$ cat config.mk
export PLATFORM = ihp-sg13g2
export DESIGN_NAME = pmodr2r_sample_pacer
export DESIGN_NICKNAME = d
export VERILOG_FILES = /design/src/rtl/pmodr2r_sample_pacer.sv
export SDC_FILE = /design/constraint.sdc
export NUM_CORES = 1
export LEC_CHECK = 0
export ABC_AREA = 1
export ABC_CLOCK_PERIOD_IN_PS = 1600
export BUFFER_PORTS_ARGS = -buffer_cell sg13g2_buf_4
export CAP_MARGIN = 0
export CORE_ASPECT_RATIO = 0.8
export CORE_MARGIN = 25
export CORE_UTILIZATION = 54
export DETAILED_ROUTE_END_ITERATION = 12
export PLACE_DENSITY_LB_ADDON = 0.15
export SLEW_MARGIN = 20
export SYNTH_ARGS = -nofsm -noshare
export SYNTH_HDL_FRONTEND = slang
export SYNTH_SLANG_ARGS = --single-unit
$ cat constraint.sdc
create_clock -name aclk -period 1.6 [get_ports aclk]
set_input_delay 0.08 -clock aclk [delete_from_list [all_inputs] [get_ports aclk]]
set_output_delay 0.08 -clock aclk [all_outputs]
set_load 0.02 [all_outputs]
$ cat src/rtl/pmodr2r_sample_pacer.sv
// Paced DAC-code source: AXI-Stream in, FIFO, one code per sample period onto a GPIO tri bundle.
// Optional macro PMODR2R_PACER_TLAST_EN stores tlast with each code and pulses frame_done on pop.
module pmodr2r_sample_pacer #(
  parameter int unsigned DIV_WIDTH  = 16,
  parameter int unsigned FIFO_DEPTH = 16,
  parameter logic [7:0]  IDLE_CODE  = 8'h80
) (
  input  logic                        aclk,
  input  logic                        aresetn,
  input  logic [7:0]                  s_axis_tdata,
  input  logic                        s_axis_tvalid,
  output logic                        s_axis_tready,
  input  logic                        s_axis_tlast,
  input  logic                        enable,
  input  logic [DIV_WIDTH-1:0]        div,
  input  logic                        clear_underrun,
  output logic [7:0]                  gpio_out_tri_o,
  output logic [7:0]                  gpio_out_tri_t,
  input  logic [7:0]                  gpio_out_tri_i,
  output logic [$clog2(FIFO_DEPTH):0] fifo_level,
  output logic                        underrun,
  output logic                        frame_done
);
  localparam int unsigned AW = $clog2(FIFO_DEPTH);
  localparam int unsigned PW = AW + 1;
`ifdef PMODR2R_PACER_TLAST_EN
  localparam int unsigned EW = 9;
`else
  localparam int unsigned EW = 8;
`endif

  logic [EW-1:0]        mem [FIFO_DEPTH];
  logic [PW-1:0]        wr_ptr;
  logic [PW-1:0]        rd_ptr;
  logic [DIV_WIDTH-1:0] cnt;

  logic          tick_c;
  logic          empty_c;
  logic          full_c;
  logic          push_c;
  logic          pop_c;
  logic [PW-1:0] level_nxt_c;
  logic [EW-1:0] wr_entry_c;
  logic [EW-1:0] rd_entry_c;

  // Readback from the remap stage is not needed; tlast is only consumed with the macro.
  logic unused_inputs;
  assign unused_inputs = ^{gpio_out_tri_i, s_axis_tlast};

  assign gpio_out_tri_t = 8'h00;

  assign empty_c = (wr_ptr == rd_ptr);
  assign full_c  = (wr_ptr[AW] != rd_ptr[AW]) && (wr_ptr[AW-1:0] == rd_ptr[AW-1:0]);
  // >= so that lowering div below the running count ticks at once instead of wrapping.
  assign tick_c  = enable && (cnt >= div);
  assign push_c  = s_axis_tvalid && s_axis_tready && !full_c;
  assign pop_c   = tick_c && !empty_c;

  always_comb begin
    level_nxt_c = fifo_level;
    if (push_c && !pop_c) begin
      level_nxt_c = fifo_level + PW'(1);
    end else if (pop_c && !push_c) begin
      level_nxt_c = fifo_level - PW'(1);
    end
  end

`ifdef PMODR2R_PACER_TLAST_EN
  assign wr_entry_c = {s_axis_tlast, s_axis_tdata};
`else
  assign wr_entry_c = s_axis_tdata;
`endif
  assign rd_entry_c = mem[rd_ptr[AW-1:0]];

  // Storage array, no reset needed: entries are only read behind the write pointer.
  always_ff @(posedge aclk) begin
    if (push_c) begin
      mem[wr_ptr[AW-1:0]] <= wr_entry_c;
    end
  end

  always_ff @(posedge aclk) begin
    if (!aresetn) begin
      wr_ptr         <= '0;
      rd_ptr         <= '0;
      fifo_level     <= '0;
      s_axis_tready  <= 1'b0;
      cnt            <= '0;
      gpio_out_tri_o <= IDLE_CODE;
      underrun       <= 1'b0;
      frame_done     <= 1'b0;
    end else begin
      if (push_c) begin
        wr_ptr <= wr_ptr + PW'(1);
      end
      if (pop_c) begin
        rd_ptr <= rd_ptr + PW'(1);
      end
      fifo_level    <= level_nxt_c;
      s_axis_tready <= (level_nxt_c != PW'(FIFO_DEPTH));
      cnt           <= (!enable || tick_c) ? '0 : cnt + DIV_WIDTH'(1);
      if (!enable) begin
        gpio_out_tri_o <= IDLE_CODE;
      end else if (pop_c) begin
        gpio_out_tri_o <= rd_entry_c[7:0];
      end
      // A new underrun in the same cycle as a clear keeps the flag set.
      underrun <= (tick_c && empty_c) || (underrun && !clear_underrun);
`ifdef PMODR2R_PACER_TLAST_EN
      frame_done <= pop_c && rd_entry_c[8];
`else
      frame_done <= 1'b0;
`endif
    end
  end

endmodule

$ cat ihp-sg13g2_excerpts/config.mk
# From ihp-sg13g2/config.mk (excerpt)
# A value set with ?= is a default, which the design's own settings replace.
export DONT_USE_CELLS += \
sg13g2_lgcp_1 \
sg13g2_sighold \
sg13g2_slgcp_1 \
sg13g2_dfrbp_2
export CORE_MARGIN ?= 17.5
export PLACE_DENSITY ?= 0.65
export MIN_ROUTING_LAYER    ?= Metal2
export MAX_ROUTING_LAYER    ?= Metal5
$ cat ihp-sg13g2_excerpts/tech.lef
# From ihp-sg13g2/lef/sg13g2_tech.lef (excerpt)
LAYER Metal2
  TYPE ROUTING ;
  DIRECTION VERTICAL ;
  PITCH 0.48 ;
  WIDTH 0.20 ;
END Metal2
LAYER Metal3
  TYPE ROUTING ;
  DIRECTION HORIZONTAL ;
  PITCH 0.42 ;
  WIDTH 0.20 ;
END Metal3
LAYER Metal4
  TYPE ROUTING ;
  DIRECTION VERTICAL ;
  PITCH 0.48 ;
  WIDTH 0.20 ;
END Metal4
LAYER Metal5
  TYPE ROUTING ;
  DIRECTION HORIZONTAL ;
  PITCH 0.42 ;
  WIDTH 0.20 ;
END Metal5
# From ihp-sg13g2/lef/sg13g2_stdcell.lef (excerpt)
SITE CoreSite
  CLASS CORE ;
  SIZE 0.48 BY 3.78 ;
END CoreSite
$ cat ihp-sg13g2_excerpts/setRC.tcl
# From ihp-sg13g2/setRC.tcl (excerpt)
# Resistance in kohm and capacitance in pF, per um of wire. Final timing uses extracted values instead.
set_layer_rc -layer Metal2 -resistance 2.53519E-03 -capacitance 1.69121E-04
set_layer_rc -layer Metal3 -resistance 1.54329E-03 -capacitance 1.82832E-04
set_layer_rc -layer Metal4 -resistance 6.31424E-04 -capacitance 1.66454E-04
set_layer_rc -layer Metal5 -resistance 6.84051E-04 -capacitance 8.57431E-05
set_wire_rc -signal -resistance 2.07259E-03 -capacitance 1.73072E-04
set_wire_rc -clock -resistance 2.48603E-03 -capacitance 1.44812E-04
$ cat ihp-sg13g2_excerpts/cells.lib
/* An excerpt, not the whole library; the values are those that the flow read. Cells: for some kinds
   of gate, the type with the most total area after synthesis of the first run. It also covers part
   of the worst setup path after synthesis of the first run. Delay tables are given for some arcs of
   that path. The other tables are samples, cut to their first index points. Everything else is left
   out. */
/* ihp-sg13g2/lib/sg13g2_stdcell_typ_1p20V_25C.lib */
library (sg13g2_stdcell_typ_1p20V_25C) {
  delay_model : table_lookup;
  capacitive_load_unit (1,pf);
  leakage_power_unit : "1pW";
  time_unit : "1ns";
  voltage_unit : "1V";
  nom_temperature : 25;
  nom_voltage : 1.2;
  operating_conditions (sg13g2_stdcell_typ_1p20V_25C) {
    process : 1;
    temperature : 25;
    voltage : 1.2;
  }
  power_lut_template (POWER_7x7ds1) {
    variable_1 : input_transition_time;
    variable_2 : total_output_net_capacitance;
  }
  lu_table_template (TIMING_DELAY_7x7ds1) {
    variable_1 : input_net_transition;
    variable_2 : total_output_net_capacitance;
  }
  power_lut_template (passive_POWER_7x1ds1) {
    variable_1 : input_transition_time;
  }
  cell (sg13g2_a21oi_1) {
    area : 9.072;
    cell_leakage_power : 114.477;
    pin (Y) {
      direction : "output";
      function : "!((A1*A2)+B1)";
    }
    pin (A1) {
      direction : "input";
      capacitance : 0.00301392;
    }
    pin (A2) {
      direction : "input";
      capacitance : 0.00304949;
    }
    pin (B1) {
      direction : "input";
      capacitance : 0.00287829;
    }
  }
  cell (sg13g2_dfrbpq_1) {
    area : 48.9888;
    cell_leakage_power : 510.516;
    pin (Q) {
      direction : "output";
      function : "IQ";
    }
    pin (CLK) {
      direction : "input";
      capacitance : 0.00276968;
      internal_power () {
        rise_power (passive_POWER_7x1ds1) {
          index_1 ("0.0186, 0.0966, 0.174");
          values ( \
            "0.0110468, 0.0106605, 0.0106869" \
          );
        }
      }
    }
    pin (D) {
      direction : "input";
      capacitance : 0.00141962;
    }
    pin (RESET_B) {
      direction : "input";
      capacitance : 0.00508666;
    }
    ff (IQ,IQN) {
      clear : "RESET_B'";
      clocked_on : "CLK";
      next_state : "D";
    }
  }
  cell (sg13g2_nand2_1) {
    area : 7.2576;
    cell_leakage_power : 81.2456;
    pin (Y) {
      direction : "output";
      function : "!(A*B)";
      internal_power () {
        related_pin : "B";
        rise_power (POWER_7x7ds1) {
          index_1 ("0.0186, 0.0966");
          index_2 ("0.001, 0.0234, 0.039");
          values ( \
            "0.00191815, 0.00206323, 0.00203896", \
            "0.00176814, 0.00192937, 0.00193448" \
          );
        }
      }
    }
    pin (A) {
      direction : "input";
      capacitance : 0.00288593;
    }
    pin (B) {
      direction : "input";
      capacitance : 0.00297812;
    }
  }
  cell (sg13g2_nand3_1) {
    area : 9.072;
    pin (Y) {
      direction : "output";
      function : "!(A*B*C)";
      timing () {
        related_pin : "A";
        timing_sense : negative_unate;
        timing_type : combinational;
        cell_fall (TIMING_DELAY_7x7ds1) {
          index_1 ("0.0186, 0.0966, 0.174, 0.3294, 0.6408, 1.263, 2.5074");
          index_2 ("0.001, 0.0234, 0.039, 0.0648, 0.108, 0.18, 0.3");
          values ( \
            "0.0439296, 0.180243, 0.273306, 0.426913, 0.684112, 1.11264, 1.82685", \
            "0.0694206, 0.217081, 0.310674, 0.464647, 0.722055, 1.15111, 1.86538", \
            "0.0856332, 0.252329, 0.347774, 0.502035, 0.759518, 1.18809, 1.90242", \
            "0.108146, 0.311207, 0.416124, 0.575859, 0.834069, 1.2623, 1.97746", \
            "0.140848, 0.401689, 0.527262, 0.708536, 0.98259, 1.41476, 2.12781", \
            "0.187646, 0.531913, 0.692326, 0.915855, 1.23504, 1.70455, 2.43509", \
            "0.254861, 0.712685, 0.926169, 1.21319, 1.61689, 2.17871, 2.99382" \
          );
        }
      }
    }
    pin (A) {
      direction : "input";
      capacitance : 0.00287977;
    }
    pin (B) {
      direction : "input";
      capacitance : 0.00300949;
    }
    pin (C) {
      direction : "input";
      capacitance : 0.00297917;
    }
  }
  cell (sg13g2_nor2_1) {
    area : 7.2576;
    cell_leakage_power : 82.9235;
    pin (Y) {
      direction : "output";
      function : "!(A+B)";
    }
    pin (A) {
      direction : "input";
      capacitance : 0.00304068;
    }
    pin (B) {
      direction : "input";
      capacitance : 0.00291906;
    }
  }
  cell (sg13g2_nor2b_1) {
    area : 9.072;
    pin (Y) {
      direction : "output";
      function : "!(A+!B_N)";
      timing () {
        related_pin : "A";
        timing_sense : negative_unate;
        timing_type : combinational;
        cell_fall (TIMING_DELAY_7x7ds1) {
          index_1 ("0.0186, 0.0966, 0.174, 0.3294, 0.6408, 1.263, 2.5074");
          index_2 ("0.001, 0.0234, 0.039, 0.0648, 0.108, 0.18, 0.3");
          values ( \
            "0.0218649, 0.0737125, 0.108211, 0.165156, 0.260477, 0.419347, 0.684112", \
            "0.0430792, 0.119788, 0.157283, 0.215415, 0.310776, 0.469645, 0.734273", \
            "0.0544813, 0.15415, 0.198173, 0.261727, 0.359744, 0.518857, 0.783385", \
            "0.0687593, 0.205549, 0.262289, 0.339516, 0.449647, 0.615229, 0.880707", \
            "0.0872191, 0.280762, 0.358065, 0.460062, 0.597672, 0.79008, 1.07372", \
            "0.108967, 0.384378, 0.495463, 0.635317, 0.822715, 1.06855, 1.40809", \
            "0.130693, 0.515384, 0.677396, 0.882971, 1.1426, 1.48354, 1.92662" \
          );
        }
      }
    }
    pin (A) {
      direction : "input";
      capacitance : 0.00292348;
    }
    pin (B_N) {
      direction : "input";
      capacitance : 0.00226593;
    }
  }
  cell (sg13g2_o21ai_1) {
    area : 9.072;
    cell_leakage_power : 126.64;
    pin (Y) {
      direction : "output";
      function : "!((A1+A2)*B1)";
    }
    pin (A1) {
      direction : "input";
      capacitance : 0.00337155;
    }
    pin (A2) {
      direction : "input";
      capacitance : 0.0033406;
    }
    pin (B1) {
      direction : "input";
      capacitance : 0.00320963;
    }
  }
}
Word level (Yosys, flattened, before mapping)
Memories as Yosys holds them, arrays and structs flattened. A register that Yosys moved wholly into a read port is not among the register bits.
Index checks and enable logic that the tools add are counted.
Storage, ports and cells
  register bits: 33
  bits in writable memories: 128
  bits of input ports: 38
  output and inout bits: 24
  logic and storage cells: 42
  memories: 1
Cells by class
  add/sub/neg operators: 5
  $lt $le $gt $ge: 1
  equality and inequality tests: 4
  mux-type cells: 4
  bitwise logic cells: 1
  reduce and logical (&&, ||, !) cells: 20
Memory list
  mem: words 16, bits a word 8, rd ports 1, clocked after Yosys merged registers in 1, wr ports 1, line 32  | logic [EW-1:0] mem [FIFO_DEPTH];
Operators with widths (number)
  16-bit by 1-bit adder with 16-bit output, second input constant: 1
  16-bit >= comparator: 1
  5-bit by 1-bit adder with 5-bit output, second input constant: 3
  5-bit two-way mux: 2
  1-bit logical AND: 9
  1-bit logical NOT: 7
  5-bit == test: 1
  5-bit != test, second input constant: 1
  5-bit by 1-bit subtractor with 5-bit output, second input constant: 1
  4-bit == test: 1
  1-bit logical OR: 2
  1-bit two-way mux: 2
  2-bit AND reduction: 1
  2-bit OR reduction: 1
  1-bit != test: 1
  1-bit inverter: 1

Depth between registers and ports, before layout
Gate-level depths: netlist of the first run.
  depth in word-level cells: 9
  gate-level depth with buffers: 24
  gate-level depth less buffers: 23

Worst setup path before layout of the first run
OpenSTA, ideal clock, no wires.
  path type: flip-flop to flip-flop
  start: register cnt[2]
  end: register s_axis_tready
  setup time: 0.117 ns
  arrival time: 1.369 ns
  data required time: 1.483 ns
  path slack: 0.113 ns
  cell stages (with the launch flop): 21
  buffers on the path: 1
  clock period less this slack: 1.487 ns
  path through: dfrbpq_1 -> xnor2_1 -> nand3_1 -> nand2_1 -> nand2_1 -> nand2_1 -> nand2_2 -> nand2_2 -> nand2_2 -> nand2_2 -> nand2_2 -> nand2_2 -> nand3_1 -> buf_4 -> nor2_2 -> nand3_1 -> nand2_1 -> xnor2_1 -> nand2_1 -> nor2_2 -> nor2b_1
On the way
  cells in the longest elaborated chain, start to end: 7
  elaborated cells between the ends (all ways): 9
  those cells by class: 1 x order compare; 1 x eq/ne; 2 x mux; 5 x reduce/logical
Ends and longest elaborated chain
  start, declared: line 35  | logic [DIV_WIDTH-1:0] cnt;
  start signal, assigned: line 101  | cnt <= (!enable || tick_c) ? '0 : cnt + DIV_WIDTH'(1);
  16-bit >= comparator *: line 55  | assign tick_c = enable && (cnt >= div);
  1-bit logical AND *: line 55
  1-bit logical AND *: line 57  | assign pop_c = tick_c && !empty_c;
  1-bit logical AND or 1-bit logical NOT (tied branches): line 63, 61
  5-bit two-way mux or 1-bit logical AND (tied branches): line 63, 61
  5-bit two-way mux *: line 61  | if (push_c && !pop_c) begin
  5-bit != test *: line 100  | s_axis_tready <= (level_nxt_c != PW'(FIFO_DEPTH));
  end signal, assigned: line 100
  end, declared: line 12  | output logic s_axis_tready,
Every way passes the cells marked *; elsewhere a longest branch is shown, timed or not.
A chain may end at the register's enable or synchronous reset.

Final worst setup path of the first run
  start: register cnt[13]
  end: register rd_ptr[4]
On the way
  cells in the longest elaborated chain, start to end: 3
Ends and longest elaborated chain
  16-bit >= comparator: line 55
  1-bit logical AND: line 55
  1-bit logical AND: line 57
  end signal, assigned: line 97  | rd_ptr <= rd_ptr + PW'(1);
  end, declared: line 34  | logic [PW-1:0] rd_ptr;
No other way between the ends.

The excerpt's cells in the synthesized netlist of the first run
Cells by type
  dfrbpq_1: number 169, area 8279.1 sq um
  nand2_1: number 191, area 1386.2 sq um
  o21ai_1: number 145, area 1315.4 sq um
  nand3_1: number 60, area 544.3 sq um
  nor2_1: number 63, area 457.2 sq um
  a21oi_1: number 39, area 353.8 sq um
  nor2b_1: number 4, area 36.3 sq um
  types not in the excerpt (22): number 291, area 2628.5 sq um
  total: number 962, area 15000.9 sq um

Worst setup path after synthesis of the first run, arc by arc
OpenSTA, ideal clock, no wires.
Start of the path
  path type: flip-flop to flip-flop
  clock arrival at the launching flip-flop: 0.0000 ns
Arc by arc
  dfrbpq_1: pins CLK->Q, edges rise->rise, input transition 0.0000 ns, fanout 4, load capacitance 0.0149 pF, arc delay 0.1878 ns
  xnor2_1: pins A->Y, edges rise->rise, input transition 0.0705 ns, fanout 1, load capacitance 0.0031 pF, arc delay 0.1000 ns
  nand3_1: pins C->Y, edges rise->fall, input transition 0.0604 ns, fanout 1, load capacitance 0.0028 pF, arc delay 0.0823 ns
  nand2_1: pins A->Y, edges fall->rise, input transition 0.0512 ns, fanout 1, load capacitance 0.0029 pF, arc delay 0.0378 ns
  nand2_1: pins A->Y, edges rise->fall, input transition 0.0289 ns, fanout 1, load capacitance 0.0028 pF, arc delay 0.0411 ns
  nand2_1: pins A->Y, edges fall->rise, input transition 0.0341 ns, fanout 1, load capacitance 0.0057 pF, arc delay 0.0412 ns
  nand2_2: pins A->Y, edges rise->fall, input transition 0.0398 ns, fanout 1, load capacitance 0.0055 pF, arc delay 0.0439 ns
  nand2_2: pins A->Y, edges fall->rise, input transition 0.0329 ns, fanout 1, load capacitance 0.0057 pF, arc delay 0.0311 ns
  nand2_2: pins A->Y, edges rise->fall, input transition 0.0332 ns, fanout 1, load capacitance 0.0055 pF, arc delay 0.0419 ns
  nand2_2: pins A->Y, edges fall->rise, input transition 0.0355 ns, fanout 1, load capacitance 0.0057 pF, arc delay 0.0318 ns
  nand2_2: pins A->Y, edges rise->fall, input transition 0.0316 ns, fanout 3, load capacitance 0.0114 pF, arc delay 0.0549 ns
  nand2_2: pins A->Y, edges fall->rise, input transition 0.0565 ns, fanout 2, load capacitance 0.0058 pF, arc delay 0.0376 ns
  nand3_1: pins A->Y, edges rise->fall, input transition 0.0402 ns, fanout 2, load capacitance 0.0064 pF, arc delay 0.0846 ns
  buf_4: pins A->X, edges fall->fall, input transition 0.0797 ns, fanout 10, load capacitance 0.0338 pF, arc delay 0.1148 ns
  nor2_2: pins B->Y, edges fall->rise, input transition 0.0419 ns, fanout 2, load capacitance 0.0058 pF, arc delay 0.0528 ns
  nand3_1: pins A->Y, edges rise->fall, input transition 0.0462 ns, fanout 2, load capacitance 0.0058 pF, arc delay 0.0827 ns
  nand2_1: pins A->Y, edges fall->rise, input transition 0.0767 ns, fanout 1, load capacitance 0.0051 pF, arc delay 0.0531 ns
  xnor2_1: pins B->Y, edges rise->rise, input transition 0.0522 ns, fanout 2, load capacitance 0.0061 pF, arc delay 0.0973 ns
  nand2_1: pins B->Y, edges rise->fall, input transition 0.0914 ns, fanout 1, load capacitance 0.0055 pF, arc delay 0.0789 ns
  nor2_2: pins B->Y, edges fall->rise, input transition 0.0505 ns, fanout 1, load capacitance 0.0030 pF, arc delay 0.0460 ns
  nor2b_1: pins A->Y, edges rise->fall, input transition 0.0367 ns, fanout 1, load capacitance 0.0014 pF, arc delay 0.0279 ns
At the end point
  arrival time: 1.3694 ns
  data required time: 1.4828 ns
  path slack: 0.1134 ns

==> results.md, run 1 <==
- CP Launch Type: register
- Mux cell area share after synthesis: less than 1%
- Area contributors post-synth: dfrbpq_1, nand2_1, o21ai_1
- Initial antenna violation count: 0
- Sequential-to-total area share from yosys stat: 55.2%
- Vias in the first global route: 7446
- Crit path arrival time: 1.88 ns
- Post-route cell area: 19600 um^2
- Pin count of the biggest net entering global routing: 17
- WS Path Type: reg -> reg
- WHS Path Cells: 7
- Outcome: finished with violations
- Most numerous cell in the Yosys netlist: nand2_1
- Setup TNS: -0.130 ns
- Hold_sp: s_axis_tvalid
- Reg2Reg Launch Point: cnt[13]
- # port buffers: 43
- Ratio of final minimum period to clock period: 102%
- Max-Cap Viols: 0
- Cell Pwr Density: approximately 550 nW/um^2
- Final worst setup slack: -0.0345 ns
- Worst-case reg-to-reg path depth: 14
- Die width: 236 um
- Simple-gate share of the synthesized area: 23.7%
- Max-fanout violation count: 1
- Worst slew pin tran: approximately 0.34 ns
- Slew HR: between 80% and 90%
- Register-to-register setup slack: -0.03 ns
- I/O pin count: 62
- CP required: 1.85 ns
- Total CTS buffers: 49
- Crit Path Max Fanout: 5
- All-Layer GR Usage: 8.77%
- Compound-gate portion of the synthesized area: 13.6%
- Yosys top cell by area: dfrbpq_1
- Max Buffers Root-to-Sink: 3
- Final hold vios: 0
- Post-Synthesis Cells: roughly 960
- Placer Congestion: roughly 0.54
- H-tree lvl count: 5
- Worst skew pair latency: 0.37 ns
- N_diodes: 0
- Yosys reg bits: roughly 170
- DRC viols: 0
- Multi-input gate area: 5950 um^2
- 1st-pass router iterations: 5
- Initial Utilization: 54.8%
- Nets: 1364
- Clock skew: 0.00615 ns
- Well tap count: 0
- Final wirelength: 30700 um
- Xor and xnor area share after synthesis: 0.677%
- Avg Cell Area, Syn: 15.6 um^2
- Post-synth top area share: 55.2%
- Dpl cell area: around 17000 um^2
- GRT overflow: 0
- Share of cells above drive strength 1: 16.4%
- Max Slew Vio Count: 0
- Yosys cell types: 29
- Peak supply drop: ~0.022 V
- Leakage power: 611 nW
- Die area: 47100 um^2
- WL Metal4: 1090 um
- Via Count: a little over 7000
- Fill cells: 1293
- R2r endpoint: rd_ptr[4]
- Wire per inst: 23.0 um
- Avg Vias per Cell: 5.46
- Mapped cell area: 15000 um^2
- Clock sink total: 169
- Ys flop type: dfrbpq_1
- Area Growth Syn to Fin: 30.6%
- Unrepaired setup endpoints after global routing: true
- Violations in the final reports: fanout limit, setup timing
- Hold Crit Class: in -> reg
- Detailed-routed wire length on Metal3: approximately 14000 um
- Worst Hold Endpoint: mem[2][7]
- Setup violators final: 5
- Crit path time final: 1.63 ns
- Fmax: 0.612 GHz
- Clock transition at path regs: 0.03 ns
- Core area: 27400 um^2
- First-pass GRT wire length: 48000 um
- Clk root buf: buf_8
- Sequential cell area: 8290 um^2
- Die height: around 200 um
- Dpl hpwl: 22600 um
- CTS tree: done
- Wl on Metal2: approximately 15000 um
- Antenna viol nets, final: 0
- DRT iter0 DRCs: 386
- List of most frequent post-synthesis cells: nand2_1, dfrbpq_1, o21ai_1
- Syn. warnings: 1
- # rows: 39
- Crit end category: register
- Largest family of logic cells by synthesized area: simple AND/OR/NAND/NOR gates
[critical path: stages (launching register included)]
cell      delay, ns
dfrbpq_1       0.18
inv_1          0.06
a22oi_1        0.10
nand4_1        0.14
nor3_1         0.16
nand2_2        0.10
nand2_2        0.05
nand3_1        0.10
buf_1          0.11
buf_8          0.09
nor2_2         0.07
nand2_2        0.07
nor2_2         0.12
and2_1         0.13
nor3_2         0.03
[state kept, by name (all words and copies together) (netlist names)]
| register | count |
|---|---|
| mem | 128 |
| cnt | 16 |
| gpio_out_tri_o | 8 |
| fifo_level | 5 |
| rd_ptr | 5 |
| wr_ptr | 5 |
| s_axis_tready | 1 |
| underrun | 1 |
[cells in the final DEF (no fill, tap or decap), types with 37 or more instances in the layout]
master / n
nand2b_1: 47
dfrbpq_1: 164
nand3_1: 60
nor2_1: 56
buf_4: 49
o21ai_1: 145
inv_1: 66
buf_1: 98
nand2_1: 174
buf_8: 42
tiehi: 169
a21oi_1: 37
[where the power goes]
| part | switching [mW] | internal [mW] |
|---|---|---|
| Clock | 1.41 | 2.98 |
| Combinational | 0.252 | 0.172 |
| Sequential | 0.0517 | 5.91 |
| Total | 1.71 | 9.06 |
[metal layers]
metal	vias up	GRT usage (%)	part of all wire [%]
Metal1	3879	-	-
Metal4	3	0.299	3.5
Metal3	159	15.0	46
Metal5	-	0	0.059
Metal2	3234	20.4	51
[cell families (layout without fill, tap and decap cells)]
family                 count (synthesis)  after routing
AND/OR/NAND/NOR                      434            434
AO/OA/AOI/OAI                        213            213
flip-flops                           169            169
buffers and inverters                131            326
XOR/XNOR                               7              7
multiplexers                           6              6
other                                  2            178
[final cells by class]
class                   count  area share, %
clock buffers              49           7.68
clock inverters             9          0.250
flip-flops and latches    169           42.3
repair buffers            200           10.8
tie cells                 178           6.59
inverters                  68           2.01
multi-input cells         660           30.3
[through the flow]
stage / utilization (%) / power [mW] / setup slack [ns] / std cells / hold WS [ns]
finish: 71.5 / 10.8 / -0.0345 / 1333 / 0.170
global route: 71.5 / 11.1 / -0.200 / 1333 / 0.178
global placement: 63.7 / 6.38 / -0.0222 / 1247 / 0.252
floorplan: - / 6.25 / 0.113 / 1138 / 0.167
detailed placement: 63.7 / 6.39 / -0.0601 / 1247 / 0.252
CTS: 70.5 / 10.8 / 0.000135 / 1322 / 0.185
[worst max path at each step]
stage | start | cells after the start | end
after floorplan | cnt[2] | 20 | s_axis_tready
after global placement | rd_ptr[3] | 13 | wr_ptr[4]
after detailed placement | rd_ptr[3] | 13 | wr_ptr[4]
after CTS | cnt[1] | 21 | s_axis_tready
after global routing | cnt[2] | 20 | s_axis_tready
final | cnt[13] | 14 | rd_ptr[4]
[repair_timing]
action / 4_1_cts / 5_1_grt
hold endpoints to repair: 28 / 0
gates cloned: 0 / 0
pin swaps: 8 / 14
gates resized for setup: 20 / 48
setup endpoints to repair: 41 / 110
hold buffers: 12 / 0
setup buffers: 5 / 13
Note: power is estimated with default switching activity, not from simulation.
==> inputs of run 2 (changes only) <==
Settings changed: PLACE_DENSITY set to 0.85, PLACE_DENSITY_LB_ADDON 0.15 to unset.
==> run 2 against run 1 <==
Effect of this change: the flow still finishes with violations (fanout limit, setup timing); first-iteration DRC count rose by 4.9%; sequential share of layout area rose by 0.26 points; die area did not move; non-clock buffer count rose by 1; maximum frequency fell by 4.2%; critical path depth rose by 6; wire length rose by 5.5%; sequential power barely moved; largest cell class unchanged; final cell count barely moved.
==> results.md, run 2 (same netlist as run 1, synthesis figures left out) <==
- Final Util: 71.1% (was 71.5%)
- Cell Pwr Density: 552 nW/um^2 (was 550 nW/um^2)
- Peak supply drop: 0.0127 V (was 0.0216 V)
- Detailed-routed wire length on Metal3: 13700 um (was 14100 um)
- WHS Path Cells: 3 (was 7)
- Area Growth Syn to Fin: 29.8% (was 30.6%)
- Antenna viol nets, final: 0 (unchanged)
- Vias in the first global route: 7356 (was 7446)
- Register-to-register setup slack: -0.11 ns (was -0.03 ns)
- Setup TNS: -0.385 ns (was -0.130 ns)
- Clock skew: 0.00452 ns (was 0.00615 ns)
- CP Launch Type: register (unchanged)
- Well tap count: 0 (unchanged)
- CP required: 1.85 ns (about the same)
- Wl on Metal2: 17200 um (was 15500 um)
- Die area: 47100 um^2 (unchanged)
- Cell count after placement: 1240 (was 1247)
- WL Metal4: 1440 um (was 1090 um)
- Unrepaired setup endpoints after global routing: true (unchanged)
- Wire per inst: 24.2 um (was 23.0 um)
- Slew HR: 89.4% (was 86.3%)
- Clock sink total: 169 (unchanged)
- Leakage power: 629 nW (was 611 nW)
- DRT iter0 DRCs: 405 (was 386)
- I/O pin count: 62 (unchanged)
- Crit path arrival time: 1.96 ns (was 1.88 ns)
- Crit path time final: 1.71 ns (was 1.63 ns)
- Avg Vias per Cell: 5.64 (was 5.46)
- Worst-case reg-to-reg path depth: 20 (was 14)
- Commonest non-fill, non-tap cells in the layout: nand2_1, tiehi, dfrbpq_1 (unchanged)
- Die height: 199 um (unchanged)
- WS Path Type: reg -> reg (unchanged)
- # rows: 39 (unchanged)
- Worst skew pair latency: 0.37 ns (about the same)
- Ratio of final minimum period to clock period: 107% (was 102%)
- Max reg flops: 128 (unchanged)
- Crit end category: register (unchanged)
- Non-filler instance count after layout: 1334 (was 1333)
- Commonest non-fill, non-tap cell in the layout: nand2_1 (unchanged)
- 1st-pass router iterations: 5 (unchanged)
- Die width: 236 um (unchanged)
- Placer Congestion: 0.535 (was 0.536)
- Fmax: 0.586 GHz (was 0.612 GHz)
- Hold_sp: s_axis_tdata[4] (was s_axis_tvalid)
- All-Layer GR Usage: 8.91% (was 8.77%)
- DRC viols: 0 (unchanged)
- Setup violators final: 10 (was 5)
- Final worst setup slack: -0.106 ns (was -0.0345 ns)
- First-pass GRT wire length: 48900 um (was 48000 um)
- Total power: 10.8 mW (about the same)
- Final hold vios: 0 (unchanged)
- GRT overflow: 0 (unchanged)
- Clock transition at path regs: 0.03 ns (about the same)
- Max-Cap Viols: 0 (unchanged)
- Core area: 27400 um^2 (unchanged)
- Dpl cell area: 17400 um^2 (about the same)
- N_diodes: 0 (unchanged)
- Initial antenna violation count: 0 (unchanged)
- Worst Hold Endpoint: mem[5][4] (was mem[2][7])
- Max Slew Vio Count: 0 (unchanged)
- Reg2Reg Launch Point: cnt[3] (was cnt[13])
- CTS tree: done (unchanged)
- Violations in the final reports: fanout limit, setup timing (unchanged)
- Pin count of the biggest net entering global routing: 17 (unchanged)
- Dpl hpwl: 22800 um (was 22600 um)
- Outcome: finished with violations (unchanged)
- Hold Crit Class: in -> reg (unchanged)
- Post-route cell area: 19500 um^2 (was 19600 um^2)
- Share of cells above drive strength 1: 14.8% (was 16.4%)
- Max Buffers Root-to-Sink: 3 (unchanged)
- Max-fanout violation count: 1 (unchanged)
- Worst slew pin tran: 0.265 ns (was 0.343 ns)
- Clk root buf: buf_8 (unchanged)
- Nets: 1365 (was 1364)
- Initial Utilization: 54.8% (unchanged)
- Crit Path Max Fanout: 7 (was 5)
- # port buffers: 43 (unchanged)
- Via Count: 7528 (was 7275)
- R2r endpoint: s_axis_tready (was rd_ptr[4])
- Final wirelength: 32300 um (was 30700 um)
- Total CTS buffers: 49 (unchanged)
- H-tree lvl count: 5 (unchanged)
[run 2: where the power goes]
part           switching, mW  internal (mW)
sequential            0.0506           5.91
combinational          0.257          0.168
clock                   1.39           2.98
total                   1.70           9.06
[run 2: worst max path at each step]
stage                       from  slack [ns]  cells past startpoint             to
final                     cnt[3]       -0.11                     20  s_axis_tready
after global routing      cnt[3]       -0.25                     21  s_axis_tready
after CTS                 cnt[0]      0.0005                     19        cnt[14]
after detailed placement  cnt[1]       -0.04                     19        cnt[14]
after global placement    cnt[2]        0.02                     19      rd_ptr[4]
after floorplan           cnt[2]        0.11                     20  s_axis_tready
[run 2: final cells by class]
cell class              instances  area [um^2]
flip-flops and latches        169         8290
fillers                      1226         7910
multi-input cells             660         5900
repair buffers                201         2040
clock buffers                  49         1500
tie cells                     178         1290
inverters                      68          396
clock inverters                 9         49.0
[run 2: through the flow]
stage	setup slack, ns	hold WS, ns
6_report	-0.106	0.0177
5_1_grt	-0.254	0.00710
4_1_cts	0.000506	0.00904
3_5_place_dp	-0.0431	0.257
3_3_place_gp	0.0192	0.253
2_1_floorplan	0.113	0.167
[run 2: what timing repair did]
action | in CTS | in global routing
resized for setup | 14 | 37
pin swaps | 6 | 16
hold buffers | 10 | 0
hold endpoints to repair | 17 | 0
setup buffers | 3 | 24
endpoints found under the setup margin | 11 | 58
[run 2: per-layer routing]
metal   part of all wire [%]  vias to the layer above  GRT usage, %
Metal2                    53                     3383          22.4
Metal4                   4.4                        5         0.122
Metal5                 0.077                        -             0
Metal1                     -                     3877             -
Metal3                    42                      263          14.0
[run 2: worst max-delay path, cell delays in order, from the launching register on]
cell and delay [ns]:
dfrbpq_2 0.19, nor2_2 0.08, nor2_1 0.06, nor2_1 0.08
nand2_1 0.07, nand2_1 0.04, nand2_1 0.06, nand2_2 0.04
nand2_2 0.05, nand2_2 0.04, nand2_2 0.04, nand2_2 0.04
nand2_2 0.06, nand3_1 0.05, buf_4 0.12, nand4_1 0.18
nand2_1 0.10, xnor2_1 0.11, nand2_1 0.09, nor2_2 0.06
nor2b_1 0.03
==> inputs of run 3 (changes only) <==
Settings changed: ABC_AREA 1 to unset, MAX_ROUTING_LAYER set to Metal4.
==> run 3 against run 2 <==
Effect of this change: clock power about the same; hold slack improved by 0.052 ns; die area increased by 1.5%; largest cell class unchanged; global-route usage increased by 1.2 points; first-iteration DRC count decreased by 40%; the flow still finishes with violations (fanout limit, setup timing); synthesized cell count decreased by 32%; non-clock buffer count decreased by 67; power increased by 1.1%; core utilization decreased by 2.0 points; clock skew increased by 0.0023 ns.
==> results.md, run 3 <==
- Final Util: 69.2% (was 71.1%)
- Max-Cap Viols: 0 (unchanged)
- Dpl hpwl: 18600 um (was 22800 um)
- Hold_sp: s_axis_tdata[1] (was s_axis_tdata[4])
- Pin count of the biggest net entering global routing: 17 (unchanged)
- Avg Vias per Cell: 5.78 (was 5.64)
- Worst slew pin tran: 0.432 ns (was 0.265 ns)
- Post-synth top area share: 54.1% (was 55.2%)
- Cell Pwr Density: 568 nW/um^2 (was 552 nW/um^2)
- Die width: 238 um (was 236 um)
- Slew HR: 82.8% (was 89.4%)
- Worst skew pair latency: 0.37 ns (about the same)
- Core area: 27700 um^2 (was 27400 um^2)
- Yosys cell types: 35 (was 29)
- Worst-case reg-to-reg path depth: 7 (was 20)
- Commonest non-fill, non-tap cell in the layout: tiehi (was nand2_1)
- DRT iter0 DRCs: 242 (was 405)
- Mapped cell area: 15300 um^2 (was 15000 um^2)
- WS Path Type: reg -> reg (unchanged)
- Worst Hold Endpoint: mem[2][1] (was mem[5][4])
- Initial Utilization: 55.3% (was 54.8%)
- Leakage power: 694 nW (was 629 nW)
- Cell count after placement: 878 (was 1240)
- Peak supply drop: 0.0150 V (was 0.0127 V)
- Antenna viol nets, final: 0 (unchanged)
- List of most frequent post-synthesis cells: dfrbpq_1, mux2_1, buf_1 (was nand2_1, dfrbpq_1, o21ai_1)
- Nets: 984 (was 1365)
- Max reg flops: 128 (unchanged)
- Placer Congestion: 0.631 (was 0.535)
- 1st-pass router iterations: 4 (was 5)
- Violations in the final reports: fanout limit, setup timing (unchanged)
- Vias in the first global route: 5912 (was 7356)
- Max-fanout violation count: 1 (unchanged)
- Ratio of final minimum period to clock period: 103% (was 107%)
- Hold Crit Class: in -> reg (unchanged)
- WHS Path Cells: 3 (unchanged)
- Total power: 10.9 mW (was 10.8 mW)
- Final worst setup slack: -0.0452 ns (was -0.106 ns)
- Area contributors post-synth: dfrbpq_1, mux2_1, mux4_1 (was dfrbpq_1, nand2_1, o21ai_1)
- Unrepaired setup endpoints after global routing: true (unchanged)
- Avg Cell Area, Syn: 23.3 um^2 (was 15.6 um^2)
- Crit path time final: 1.65 ns (was 1.71 ns)
- N_diodes: 0 (unchanged)
- Well tap count: 0 (unchanged)
- Sequential-to-total area share from yosys stat: 54.1% (was 55.2%)
- First-pass GRT wire length: 40100 um (was 48900 um)
- Setup violators final: 30 (was 10)
- CP Cell Sequence: xnor2_1, and4_1, a21o_1, nor3_1, nand3_1, buf_1, mux2_1 (was nor2_2, nor2_1, nor2_1, nand2_1, nand2_1, nand2_1, nand2_2, nand2_2, nand2_2, nand2_2, nand2_2, nand2_2, nand3_1, buf_4, nand4_1, nand2_1, xnor2_1, nand2_1, nor2_2, nor2b_1)
- Total CTS buffers: 49 (unchanged)
- CP required: 1.85 ns (about the same)
- Via Count: 5511 (was 7528)
- Fmax: 0.608 GHz (was 0.586 GHz)
- Wire per inst: 27.6 um (was 24.2 um)
- # port buffers: 43 (unchanged)
- Fill cells: 1126 (was 1226)
- CP Launch Type: register (unchanged)
- Commonest non-fill, non-tap cells in the layout: tiehi, dfrbpq_1, mux2_1 (was nand2_1, tiehi, dfrbpq_1)
- # rows: 39 (unchanged)
- R2r endpoint: mem[12][3] (was s_axis_tready)
- Setup WS pre-CTS: -0.0738 ns (was -0.0431 ns)
- Register-to-register setup slack: -0.05 ns (was -0.11 ns)
- Slowest cell on crit path: nor3_1 (was dfrbpq_2)
- Outcome: finished with violations (unchanged)
- Clock sink total: 169 (unchanged)
- CTS tree: done (unchanged)
- Reg2Reg Launch Point: wr_ptr[1] (was cnt[3])
- H-tree lvl count: 5 (unchanged)
- Initial antenna violation count: 0 (unchanged)
- I/O pin count: 62 (unchanged)
- Crit Path Max Fanout: 5 (was 7)
- Die height: 201 um (was 199 um)
- GRT overflow: 0 (unchanged)
- Max Slew Vio Count: 0 (unchanged)
- DRC viols: 0 (unchanged)
- Slowest Stage Delay on Critical Path: 0.31 ns (was 0.19 ns)
- Syn. warnings: 1 (unchanged)
- Final wirelength: 26300 um (was 32300 um)
- Ys flop type: dfrbpq_1 (unchanged)
- Post-Synthesis Cells: 655 (was 962)
- Crit end category: register (unchanged)
- Yosys top cell by area: dfrbpq_1 (unchanged)
- Most numerous cell in the Yosys netlist: dfrbpq_1 (was nand2_1)
- Yosys reg bits: 169 (unchanged)
- Area Growth Syn to Fin: 25.1% (was 29.8%)
- Non-filler instance count after layout: 953 (was 1334)
- Final hold vios: 0 (unchanged)
- Clock skew: 0.00686 ns (was 0.00452 ns)
- Share of cells above drive strength 1: 13.5% (was 14.8%)
- Crit path arrival time: 1.89 ns (was 1.96 ns)
- All-Layer GR Usage: 10.1% (was 8.91%)
- Max Buffers Root-to-Sink: 3 (unchanged)
- Die area: 47700 um^2 (was 47100 um^2)
- Clk root buf: buf_8 (unchanged)
- Clock transition at path regs: 0.03 ns (about the same)
- Setup TNS: -0.683 ns (was -0.385 ns)
-- run 3: how the worst max path moves through the flow --
stage               cells past startpoint      start  slack, ns       endpoint
global placement                        9    cnt[15]      -0.02  fifo_level[0]
CTS                                     7  wr_ptr[1]      0.003      mem[9][4]
detailed placement                     10    cnt[15]      -0.07      rd_ptr[4]
floorplan                               9    cnt[13]       0.13      rd_ptr[3]
global route                            9    cnt[15]      -0.16      rd_ptr[2]
finish                                  7  wr_ptr[1]      -0.05     mem[12][3]
-- run 3: report_power, final --
part | total [mW] | internal (mW) | switching [mW]
logic | 0.462 | 0.247 | 0.215
clock network | 4.39 | 2.98 | 1.41
registers | 6.02 | 5.96 | 0.0654
-- run 3: cell families (layout without fill, tap and decap cells) --
| kind of cell | after synthesis | in the layout | synth area share (%) |
|---|---|---|---|
| multiplexers | 178 | 178 | 26.3 |
| flip-flops | 169 | 169 | 54.1 |
| AND/OR/NAND/NOR | 165 | 165 | 9.83 |
| buffers and inverters | 80 | 202 | 4.72 |
| AO/OA/AOI/OAI | 34 | 34 | 2.30 |
| XOR/XNOR | 27 | 27 | 2.56 |
| other | 2 | 178 | 0.0949 |
-- run 3: final cells by class --
type                            instances  area (um^2)  share of cell area [%]
Clock inverter                          9         49.0                   0.256
Inverter                               10         54.4                   0.284
Clock buffer                           49         1500                    7.86
Multi-Input combinational cell        404         6320                    33.0
Tie cell                              178         1290                    6.75
Sequential cell                       169         8280                    43.3
Timing Repair Buffer                  134         1630                    8.52
-- run 3: timing repair --
action,4_1_cts,5_1_grt
endpoints found under the hold margin,23,0
endpoints found under the setup margin,24,97
pin swaps,4,16
resized for setup,5,28
setup buffers,4,6
cloned,0,0
hold buffers,9,0
-- run 3: critical path, delay by kind of cell, from the launching register on --
kind                   cells  cell delay, ns
AO/OA/AOI/OAI              1            0.14
XOR/XNOR                   1            0.12
buffers and inverters      1            0.21
flip-flops                 1            0.21
multiplexers               1            0.18
AND/OR/NAND/NOR            3            0.66
-- run 3: metrics by stage --
stage,hold WS (ns),cell area [um^2]
floorplan,0.194,16600
global placement,0.268,17100
detailed placement,0.270,17100
CTS,0.0524,18900
global route,0.0653,19100
finish,0.0698,19100
-- run 3: per-layer routing --
metal | track usage [%] | wire (um) | share of wire (%)
Metal3 | 11.9 | 12000 | 46
Metal5 | - | 0 | 0
Metal4 | 0.0185 | 451 | 1.7
Metal2 | 17.8 | 13800 | 53
